==> config.mk <==
export PLATFORM = ihp-sg13g2
export DESIGN_NAME = output_pattern_sequencer
export DESIGN_NICKNAME = d
export VERILOG_FILES = /design/src/rtl/output_pattern_sequencer_pkg.sv /design/src/rtl/output_pattern_sequencer_pattern_table.sv /design/src/rtl/output_pattern_sequencer.sv
export SDC_FILE = /design/constraint.sdc
export NUM_CORES = 1
export LEC_CHECK = 0
export BUFFER_PORTS_ARGS = -buffer_cell sg13g2_buf_2
export CORE_ASPECT_RATIO = 1.1
export CORE_UTILIZATION = 50
export CTS_CLUSTER_DIAMETER = 50
export DETAILED_ROUTE_END_ITERATION = 16
export PLACE_DENSITY = 0.78
export SYNTH_ARGS = -nofsm -noshare
export SYNTH_HDL_FRONTEND = slang
export SYNTH_SLANG_ARGS = --single-unit
==> constraint.sdc <==
create_clock -name ico_clk -period 2.15 [get_ports ico_clk]
set_input_delay 0.215 -clock ico_clk [delete_from_list [all_inputs] [get_ports ico_clk]]
set_output_delay 0.215 -clock ico_clk [all_outputs]
set_load 0.01 [all_outputs]
==> src/rtl/output_pattern_sequencer_pkg.sv <==
// Shared definitions for the output pattern sequencer.
//   - command op codes carried in cmd_byte[5:4]
//   - CTRL sub-codes carried in cmd_byte[7:6]
//   - sequencer FSM state encoding
//   - frame geometry: NCH channels x NIB bits = FRAME_W
package output_pattern_sequencer_pkg;

   localparam int NCH     = 4;
   localparam int NIB     = 4;
   localparam int FRAME_W = NCH * NIB;

   typedef enum logic [1:0] {
      OP_WRITE  = 2'b00,
      OP_READ   = 2'b01,
      OP_COMMIT = 2'b10,
      OP_CTRL   = 2'b11
   } op_e;

   typedef enum logic [1:0] {
      SUB_STOP     = 2'b00,
      SUB_RUN_LOOP = 2'b01,
      SUB_RUN_ONCE = 2'b10,
      SUB_CLEAR    = 2'b11
   } ctrl_sub_e;

   typedef enum logic [1:0] {
      S_IDLE = 2'b00,
      S_LOAD = 2'b01,
      S_HOLD = 2'b10
   } state_e;

   // Bit offset of channel ch's nibble inside a frame.
   function automatic logic [3:0] nib_lsb(input logic [1:0] ch);
      return {ch, 2'b00};
   endfunction

endpackage

==> src/rtl/output_pattern_sequencer_pattern_table.sv <==
// Committed-frame storage for the output pattern sequencer.
// DEPTH x FRAME_W register file, one synchronous write port, one
// asynchronous read port. Contents are deliberately not reset; the
// sequencer never reads an entry that has not been committed.
//   ico_clk  in   clock (write port)
//   we       in   write enable
//   waddr    in   write address
//   wdata    in   write data (one frame)
//   raddr    in   read address
//   rdata    out  frame at raddr (combinational)
module output_pattern_sequencer_pattern_table
   import output_pattern_sequencer_pkg::*;
#(
   parameter int DEPTH = 8,
   parameter int AW    = $clog2(DEPTH)
) (
   input  logic               ico_clk,
   input  logic               we,
   input  logic [AW-1:0]      waddr,
   input  logic [FRAME_W-1:0] wdata,
   input  logic [AW-1:0]      raddr,
   output logic [FRAME_W-1:0] rdata
);

   logic [FRAME_W-1:0] mem_q [DEPTH];

   always_ff @(posedge ico_clk) begin
      if (we) begin
         mem_q[waddr] <= wdata;
      end
   end

   assign rdata = mem_q[raddr];

endmodule

==> src/rtl/output_pattern_sequencer.sv <==
// Output pattern sequencer: owns the 4-channel x 4-bit live nibble table
// feeding the output pin scanner. Decodes SPI command bytes, stages
// nibbles, commits frames to the pattern table and replays them.
//   ico_clk      in   sole clock, posedge
//   ico_rst_n    in   async active-low reset
//   cmd_valid    in   one-cycle strobe per completed SPI byte
//   cmd_byte     in   [7:6] ch/sub, [5:4] op, [3:0] data
//   live         out  channel k nibble at [4k+3:4k]
//   frame_sync   out  pulse in the cycle live first shows a table frame
//   rsp_valid    out  read-back strobe, cycle after a READ
//   rsp_byte     out  {cmd_byte[7:4], live nibble of addressed channel}
//   running      out  high in LOAD/HOLD
//   frame_count  out  committed frames 0..DEPTH
//   overflow     out  sticky, commit attempted while table full
//
// state  | meaning
// -------+--------------------------------------------------------------
// IDLE   | live tracks the staging registers
// LOAD   | one cycle: live <= table[rd_ptr], frame_sync, timer reload
// HOLD   | count down the remainder of the frame period
module output_pattern_sequencer
   import output_pattern_sequencer_pkg::*;
#(
   parameter int DEPTH       = 8,
   parameter int PRESCALE_SH = 10
) (
   input  logic                     ico_clk,
   input  logic                     ico_rst_n,
   input  logic                     cmd_valid,
   input  logic [7:0]               cmd_byte,
   output logic [FRAME_W-1:0]       live,
   output logic                     frame_sync,
   output logic                     rsp_valid,
   output logic [7:0]               rsp_byte,
   output logic                     running,
   output logic [$clog2(DEPTH):0]   frame_count,
   output logic                     overflow
);

   localparam int PW = $clog2(DEPTH);
   localparam int CW = PW + 1;
   localparam int TW = 4 + PRESCALE_SH;

   localparam logic [CW-1:0] FULL_CNT = CW'(DEPTH);
   localparam logic [TW-1:0] SH_MASK  = TW'((1 << PRESCALE_SH) - 1);

   state_e             state_q, state_d;
   logic [FRAME_W-1:0] stage_q, stage_d;
   logic [FRAME_W-1:0] live_q, live_d;
   logic               frame_sync_q, frame_sync_d;
   logic               rsp_valid_q, rsp_valid_d;
   logic [7:0]         rsp_byte_q, rsp_byte_d;
   logic [CW-1:0]      fc_q, fc_d;
   logic [PW-1:0]      wr_ptr_q, wr_ptr_d;
   logic [PW-1:0]      rd_ptr_q, rd_ptr_d;
   logic [3:0]         p_q, p_d;
   logic               loop_q, loop_d;
   logic [TW-1:0]      timer_q, timer_d;
   logic               overflow_q, overflow_d;

   logic [1:0]         cmd_ch;
   op_e                cmd_op;
   ctrl_sub_e          cmd_sub;
   logic [3:0]         cmd_data;
   logic               is_write, is_read, is_commit, is_ctrl;

   logic [TW-1:0]      period_m1;
   logic               last_frame;
   logic               frame_done;
   logic               load_now;
   logic               table_we;
   logic [FRAME_W-1:0] table_rdata;

   assign cmd_ch    = cmd_byte[7:6];
   assign cmd_op    = op_e'(cmd_byte[5:4]);
   assign cmd_sub   = ctrl_sub_e'(cmd_byte[7:6]);
   assign cmd_data  = cmd_byte[3:0];
   assign is_write  = cmd_valid && (cmd_op == OP_WRITE);
   assign is_read   = cmd_valid && (cmd_op == OP_READ);
   assign is_commit = cmd_valid && (cmd_op == OP_COMMIT);
   assign is_ctrl   = cmd_valid && (cmd_op == OP_CTRL);

   // (P+1) << SH minus one, built without an adder.
   assign period_m1  = (TW'(p_q) << PRESCALE_SH) | SH_MASK;
   assign last_frame = (({1'b0, rd_ptr_q} + CW'(1)) >= fc_q);

   output_pattern_sequencer_pattern_table #(
      .DEPTH (DEPTH),
      .AW    (PW)
   ) u_table (
      .ico_clk (ico_clk),
      .we      (table_we),
      .waddr   (wr_ptr_q),
      .wdata   (stage_q),
      .raddr   (rd_ptr_q),
      .rdata   (table_rdata)
   );

   // The LOAD cycle is the first cycle of the frame period, so HOLD leaves
   // when the timer is about to expire (timer==1); a period of one cycle
   // never enters HOLD at all. This keeps frame_sync pulses exactly one
   // period apart.
   always_comb begin
      state_d    = state_q;
      rd_ptr_d   = rd_ptr_q;
      timer_d    = timer_q;
      loop_d     = loop_q;
      load_now   = 1'b0;
      frame_done = 1'b0;

      case (state_q)
         S_LOAD: begin
            load_now   = 1'b1;
            timer_d    = period_m1;
            frame_done = (period_m1 == '0);
            state_d    = S_HOLD;
         end
         S_HOLD: begin
            timer_d    = timer_q - TW'(1);
            frame_done = (timer_q == TW'(1));
         end
         default: ;
      endcase

      if (frame_done) begin
         if (!last_frame) begin
            rd_ptr_d = rd_ptr_q + PW'(1);
            state_d  = S_LOAD;
         end else begin
            rd_ptr_d = '0;
            state_d  = loop_q ? S_LOAD : S_IDLE;
         end
      end

      // Commands override the playback step.
      if (is_ctrl) begin
         case (cmd_sub)
            SUB_STOP, SUB_CLEAR: begin
               state_d  = S_IDLE;
               rd_ptr_d = '0;
               load_now = 1'b0;
            end
            default: begin
               if (fc_q != '0) begin
                  state_d  = S_LOAD;
                  rd_ptr_d = '0;
                  loop_d   = (cmd_sub == SUB_RUN_LOOP);
                  load_now = 1'b0;
               end
            end
         endcase
      end
   end

   always_comb begin
      stage_d     = stage_q;
      rsp_valid_d = is_read;
      rsp_byte_d  = rsp_byte_q;
      fc_d        = fc_q;
      wr_ptr_d    = wr_ptr_q;
      overflow_d  = overflow_q;
      p_d         = p_q;
      table_we    = 1'b0;

      if (is_write) begin
         stage_d[nib_lsb(cmd_ch) +: NIB] = cmd_data;
      end

      if (is_read) begin
         rsp_byte_d = {cmd_byte[7:4], live_q[nib_lsb(cmd_ch) +: NIB]};
      end

      if (is_commit) begin
         if (fc_q == FULL_CNT) begin
            overflow_d = 1'b1;
         end else begin
            table_we = 1'b1;
            wr_ptr_d = wr_ptr_q + PW'(1);
            fc_d     = fc_q + CW'(1);
         end
      end

      if (is_ctrl) begin
         p_d = cmd_data;
         if (cmd_sub == SUB_CLEAR) begin
            fc_d       = '0;
            wr_ptr_d   = '0;
            overflow_d = 1'b0;
         end
      end

      // A frame loaded on the final step of a one-cycle RUN_ONCE still
      // shows for a cycle; IDLE then pulls live back to stage.
      if (load_now) begin
         live_d = table_rdata;
      end else if (state_d == S_IDLE) begin
         live_d = stage_d;
      end else begin
         live_d = live_q;
      end

      frame_sync_d = load_now;
   end

   always_ff @(posedge ico_clk or negedge ico_rst_n) begin
      if (!ico_rst_n) begin
         state_q      <= S_IDLE;
         stage_q      <= '0;
         live_q       <= '0;
         frame_sync_q <= 1'b0;
         rsp_valid_q  <= 1'b0;
         rsp_byte_q   <= '0;
         fc_q         <= '0;
         wr_ptr_q     <= '0;
         rd_ptr_q     <= '0;
         p_q          <= '0;
         loop_q       <= 1'b0;
         timer_q      <= '0;
         overflow_q   <= 1'b0;
      end else begin
         state_q      <= state_d;
         stage_q      <= stage_d;
         live_q       <= live_d;
         frame_sync_q <= frame_sync_d;
         rsp_valid_q  <= rsp_valid_d;
         rsp_byte_q   <= rsp_byte_d;
         fc_q         <= fc_d;
         wr_ptr_q     <= wr_ptr_d;
         rd_ptr_q     <= rd_ptr_d;
         p_q          <= p_d;
         loop_q       <= loop_d;
         timer_q      <= timer_d;
         overflow_q   <= overflow_d;
      end
   end

   assign live        = live_q;
   assign frame_sync  = frame_sync_q;
   assign rsp_valid   = rsp_valid_q;
   assign rsp_byte    = rsp_byte_q;
   assign running     = (state_q != S_IDLE);
   assign frame_count = fc_q;
   assign overflow    = overflow_q;

endmodule

==> results.py, run 1 <==
metrics = {
    "status": {
        "status": "completed",
    },
    "synthesis": {
        "synth_area_leaders": "dfrbpq_1 (54%), mux2_1 (17%), mux4_1 (7.5%)",
        "synthCells": 790,
        "synth_top_area_share_pct": 54.1,
        "ys_warn_count": 1,
        "syn-cell-area_sq_um": 18300,
        "synthFlopType": "dfrbpq_1",
        "yosysSeqAreaShare_pct": 54.1,
        "avgSynthCellArea_sq_um": 23.2,
        "yosys-top-cells-count": "dfrbpq_1 (202), mux2_1 (173), and2_1 (39), mux4_1 (36)",
        "synth.most_common_cell": "dfrbpq_1",
        "synth.largest_area_cell": "dfrbpq_1",
        "synth_cell_types": 37,
        "ys_ff_latch": 202,
    },
    "power": {
        "power_w": 0.0130,
        "p_per_area_nw_per_um2": 626,
        "ir_worst_vdd_mv": 8.66,
        "p_leak_nw": 1090,
    },
    "detailed_routing": {
        "dr_wl_metal3_microns": 13300,
        "antenna_left": 0,
        "drcViolationCount": 0,
        "first_iter_violations": 450,
        "avgRoutedWirePerCell_microns": 30.5,
        "drt-total-wl_microns": 30800,
        "num_vias": 6458,
        "via_per_inst": 6.40,
        "dr.pass1.iters": 5,
        "dr_wl_metal4_microns": 950,
        "wl_metal2_microns": 16500,
    },
    "timing": {
        "slew_violations": 0,
        "fin_worst_skew_ns": 0.00468,
        "finalCriticalPeriod_ns": 1.71,
        "setup_viol": 0,
        "fin_crit_sh_pct": 79.6,
        "max_slew_margin_pct": 83.5,
        "rsz0062_at_grt": "no",
        "drv_fanout": 0,
        "max_clock_freq_mhz": 584,
        "setup-tns-final_ns": 0,
        "hold_viol": 0,
        "worst_pin_slew_ns": 0.414,
    },
    "cts": {
        "cts_num_sinks": 202,
        "h-tree-depth": 2,
        "cts-resized-gates": 0,
        "insertion_delay_ns": 0.30,
        "cts_setup_buffers": 0,
        "ctsLongestPathBuffers": 3,
        "cts_tree": "done",
        "cts.clk_slew.worst_paths_ns": 0.03,
        "hold_buffers": 0,
        "cts_root_buf": "buf_8",
        "cts-buffers-inserted": 32,
    },
    "global_route": {
        "grt_pass1_vias": 6687,
        "grt_max_degree": 9,
        "track_usage_pct": 7.96,
        "grt_pass1_wl_microns": 47600,
        "antenna_found_initial": 0,
        "grt_overflow": 0,
    },
    "flow_run": {
        "maxCapViolations": 0,
    },
    "floorplanning": {
        "dieWidth_microns": 217,
        "rows": 52,
        "start_util_pct": 51.2,
        "tap_cells": 0,
        "pin_count": 43,
        "dieArea_sq_um": 51200,
        "die_h_microns": 236,
        "core_area_sq_um": 35800,
    },
    "placed_design": {
        "portBuffers": 42,
        "place.gp.congestion": 0.491,
        "hpwl_microns": 23300,
        "dpl-instance-area_sq_um": 19200,
    },
    "worst_setup_path": {
        "slowest_stage": "nand3b_1",
        "path_buf_inv": 1,
        "max_stage_delay_ns": 0.38,
        "arrival_ns": 1.88,
        "cp-end-kind": "flop",
        "start_kind": "flop",
        "crit_type": "flop to flop",
        "critical_path.cell_chain": "nor4_2 -> a21oi_2 -> nand3b_1 -> buf_1 -> and2_1 -> a22oi_1 -> nand3_1",
        "rrSetupSlack_ns": 0.44,
        "worstPathMaxFanout": 8,
        "critPathRequiredTime_ns": 2.32,
        "crit_family": "simple AND/OR/NAND/NOR gates",
    },
    "finish": {
        "fin_area_sq_um": 20700,
        "diodes": 0,
        "area_delta_synth_final_pct": 13.0,
        "nets": 1011,
        "layout-drive-gt1-share_pct": 10.0,
    },
    "worst_hold_path": {
        "min_path_type": "primary input to asynchronous set/reset pin",
    },
}
## cell type report
class	instances	area [sq um]
inverter	13	81.6
timing repair buffer	133	1050
clock buffer	33	1390
tie	128	929
fill	1726	15100
clock inverter	10	61.7
multi-input combinational	490	7270
sequential	202	9900
## registers in the layout, summed over array words and instances, names as in the netlist, 2 cells and up
register       flops
rd_ptr_q           3
stage_q           16
u_table.mem_q    128
state_q            2
live              16
wr_ptr_q           3
timer_q           14
rsp_byte           8
frame_count        4
p_q                4
## worst paths after layout
| kind | cells after the start | end | from |
|---|---|---|---|
| hold / removal | 1 | loop_q | ico_rst_n |
| setup reg to reg | 7 | live[10] | frame_count[0] |
| min in group ico_clk | 2 | p_q[3] | cmd_byte[3] |
| hold reg to reg | 1 | rsp_byte[5] | rsp_byte[5] |
| max in group asynchronous | 4 | stage_q[6] | ico_rst_n |
| setup / recovery | 7 | live[10] | frame_count[0] |
## stage by stage
| stage | worst slack [ns] | utilization (%) | hold slack, ns | cells |
|---|---|---|---|---|
| after floorplan | 0.857 | - | 0.283 | 917 |
| after global placement | 0.481 | 53.8 | 0.266 | 966 |
| after detailed placement | 0.409 | 53.8 | 0.268 | 966 |
| after CTS | 0.456 | 57.8 | 0.153 | 1009 |
| after global routing | 0.287 | 57.8 | 0.148 | 1009 |
| final | 0.439 | 57.8 | 0.172 | 1009 |
## kinds of logic (layout without fill, tap and decap cells)
family	Yosys count	in the layout	share of synthesized area (%)
muxes	210	210	24.8
xor gates and xnor gates	10	10	0.793
DFF	202	202	54.1
buffers and inverters	97	189	6.16
AOI/OAI and AO/OA	81	81	4.41
and+or+nand+nor	189	189	9.78
other	1	128	0.0397
## report_power, final
group	internal, W	switching, W
Combinational	0.00128	0.00108
Clock	0.00207	0.00110
Sequential	0.00685	0.000574
Total	0.0102	0.00275
## placed cells by master, fill, tap and decap left out, drive strengths merged, types with 4 or more instances in the layout
cell type,instances
a21oi,20
a22oi,24
and2,39
buf,166
dfrbpq,202
inv,23
mux2,174
mux4,36
nand2,24
nand2b,8
nand3,30
nand3b,4
nand4,20
nor2,27
nor2b,11
nor3,9
nor4,9
o21ai,34
or2,5
tiehi,128
xnor2,7
## routing by layer
layer	up-vias	track usage (%)	part of all wire (%)
Metal3	163	12.1	43
Metal2	2946	20.7	54
Metal4	2	0.0437	3.1
Metal5	-	0	0.016
Metal1	3347	-	-
Power figures use the tool's default switching activity.
==> inputs of run 2 (changes only) <==
PLACE_DENSITY = 0.81   (was 0.78)
clock period = 1.5 ns   (was 2.15 ns; I/O delays follow)
==> run 2 against run 1 <==
Compared with the run above: total power increased by 46%; worst hold slack got worse by 0.069 ns; largest power group unchanged; critical endpoint is now live[14]; highest routed layer is now Metal4; critical path type unchanged; count of clock-buffer cells in the layout grew 3; maximum frequency up 20%; combinational power increased by 51%; clock skew grew 0.0042 ns; cell count is 4.4% higher.
==> results.py, run 2 (synthesis gave the netlist of run 1 again) <==
metrics = {
    "status": {
        "status": "completed",
    },
    "finish": {
        "final_common_cell": "dfrbpq_1",
        "diodes": 0,
        "post-route-util_pct": 59.6,
        "reg.largest.list": "u_table.mem_q x128, live x16, stage_q x16",
        "regMostFlops": "u_table.mem_q",
        "fill_cells": 1683,
        "fin_cells": 1053,
        "area_delta_synth_final_pct": 16.4,
        "nets": 1057,
        "layout-drive-gt1-share_pct": 13.6,
        "final_cell_mix": "dfrbpq_1 (200), mux2_1 (173), tiehi (128)",
        "largest_reg_flops": 128,
    },
    "floorplanning": {
        "pin_count": 43,
        "dieArea_sq_um": 51200,
        "rows": 52,
        "start_util_pct": 51.2,
        "die_h_microns": 236,
        "tap_cells": 0,
        "dieWidth_microns": 217,
        "core_area_sq_um": 35800,
    },
    "worst_setup_path": {
        "critPathRequiredTime_ns": 1.68,
        "worstPathMaxFanout": 5,
        "start_kind": "flop",
        "arrival_ns": 1.60,
        "crit_type": "flop to flop",
        "cp-end-kind": "flop",
    },
    "power": {
        "swShare_pct": 21.1,
        "p_per_area_nw_per_um2": 887,
        "combPwrFrac_pct": 18.9,
        "ir_worst_vdd_mv": 7.98,
        "switching_power_w": 0.00398,
        "power_w": 0.0189,
        "p_int_w": 0.0149,
        "pwr-share-seq_pct": 56.1,
        "p_leak_nw": 1070,
        "power_frac_clock_pct": 25.0,
    },
    "timing": {
        "fin_worst_skew_ns": 0.00887,
        "max_slew_margin_pct": 84.8,
        "rsz0062_at_grt": "no",
        "setup-tns-final_ns": 0,
        "slew_violations": 0,
        "max_clock_freq_mhz": 703,
        "fin_crit_sh_pct": 94.8,
        "hold_viol": 0,
        "drv_fanout": 0,
        "worst_pin_slew_ns": 0.382,
        "setup_viol": 0,
        "finalCriticalPeriod_ns": 1.42,
    },
    "cts": {
        "h-tree-depth": 2,
        "cts_tree": "done",
        "cts_root_buf": "buf_8",
        "cts-buffers-inserted": 33,
        "cts_num_sinks": 202,
        "cts.clk_slew.worst_paths_ns": 0.03,
        "ctsLongestPathBuffers": 3,
        "insertion_delay_ns": 0.30,
    },
    "global_route": {
        "grt_pass1_wl_microns": 48400,
        "gr-usage-metal2_pct": 21.6,
        "grt_pass1_vias": 6958,
        "antenna_found_initial": 0,
        "grt_max_degree": 9,
        "grt_util_metal4_pct": 0.376,
        "track_usage_pct": 8.11,
        "grt_util_metal3_pct": 11.7,
        "top_usage_layer": "Metal2",
        "grt_overflow": 0,
    },
    "detailed_routing": {
        "antenna_left": 0,
        "first_iter_violations": 390,
        "num_vias": 6752,
        "via_per_inst": 6.41,
        "drcViolationCount": 0,
        "avgRoutedWirePerCell_microns": 29.6,
        "dr.pass1.iters": 4,
        "drt-total-wl_microns": 31200,
    },
    "placed_design": {
        "portBuffers": 42,
        "place.gp.congestion": 0.473,
        "dp_cells": 1000,
        "hpwl_microns": 23500,
    },
    "flow_run": {
        "maxCapViolations": 0,
    },
    "worst_hold_path": {
        "min_path_type": "primary input to flop",
    },
}
-- run 2: per-stage QoR --
stage	setup slack [ns]	instance area [sq um]	hold slack, ns
after floorplan	0.207	19200	0.247
after global placement	0.0803	19700	0.266
after detailed placement	0.0190	19700	0.270
after CTS	0.0101	21200	0.0872
after global routing	0.00737	21300	0.0845
final	0.0775	21300	0.102
-- run 2: final cells by class --
type / instances / area (sq um) / area share [%]
clock buffer: 36 / 1480 / 6.95
clock inverter: 6 / 41.7 / 0.196
inverter: 13 / 83.5 / 0.392
multi-input combinational: 490 / 7280 / 34.2
sequential: 202 / 9900 / 46.5
tie: 128 / 929 / 4.36
timing repair buffer: 178 / 1590 / 7.48
-- run 2: power by group through the flow --
stage	combinational, W	sequential, W	clock, W
6_report	0.00356	0.0106	0.00473
3_3_place_gp	0.00339	0.0106	0
3_5_place_dp	0.00346	0.0107	0
2_1_floorplan	0.00279	0.0104	0
5_1_grt	0.00390	0.0107	0.00493
4_1_cts	0.00351	0.0106	0.00475
-- run 2: critical path, stage by stage, from the launching register on --
cell and delay, ns:
dfrbpq_1 0.23, nor3_2 0.21, nand4_1 0.15, o21ai_1 0.11, or4_1 0.20, buf_1 0.15, nand4_1 0.18, nand3_1 0.07
-- run 2: timing repair --
item | in CTS | in global routing
gates resized for setup | 2 | 10
setup endpoints to repair | 1 | 66
hold buffers | 0 | 0
setup buffers | 0 | 11
pin swaps | 0 | 3
-- run 2: path summary, 6_finish.rpt --
check / slack [ns] / cells past startpoint / end / startpoint
worst max-delay path: 0.08 / 7 / live[14] / frame_count[2]
worst min-delay path: 0.10 / 2 / p_q[3] / cmd_byte[3]
worst max register to register: 0.08 / 7 / live[14] / frame_count[2]
worst min register to register: 0.27 / 1 / rsp_byte[5] / rsp_byte[5]
max in group asynchronous: 0.95 / 3 / rsp_byte[3] / ico_rst_n
min in group asynchronous: 0.21 / 2 / timer_q[8] / ico_rst_n
-- run 2: metal layers --
metal	up-vias	wire length [microns]	share of wire [%]
Metal5	-	0	0
Metal4	0	1200	3.9
Metal3	181	12600	40
Metal2	3140	17400	56
Metal1	3431	-	-
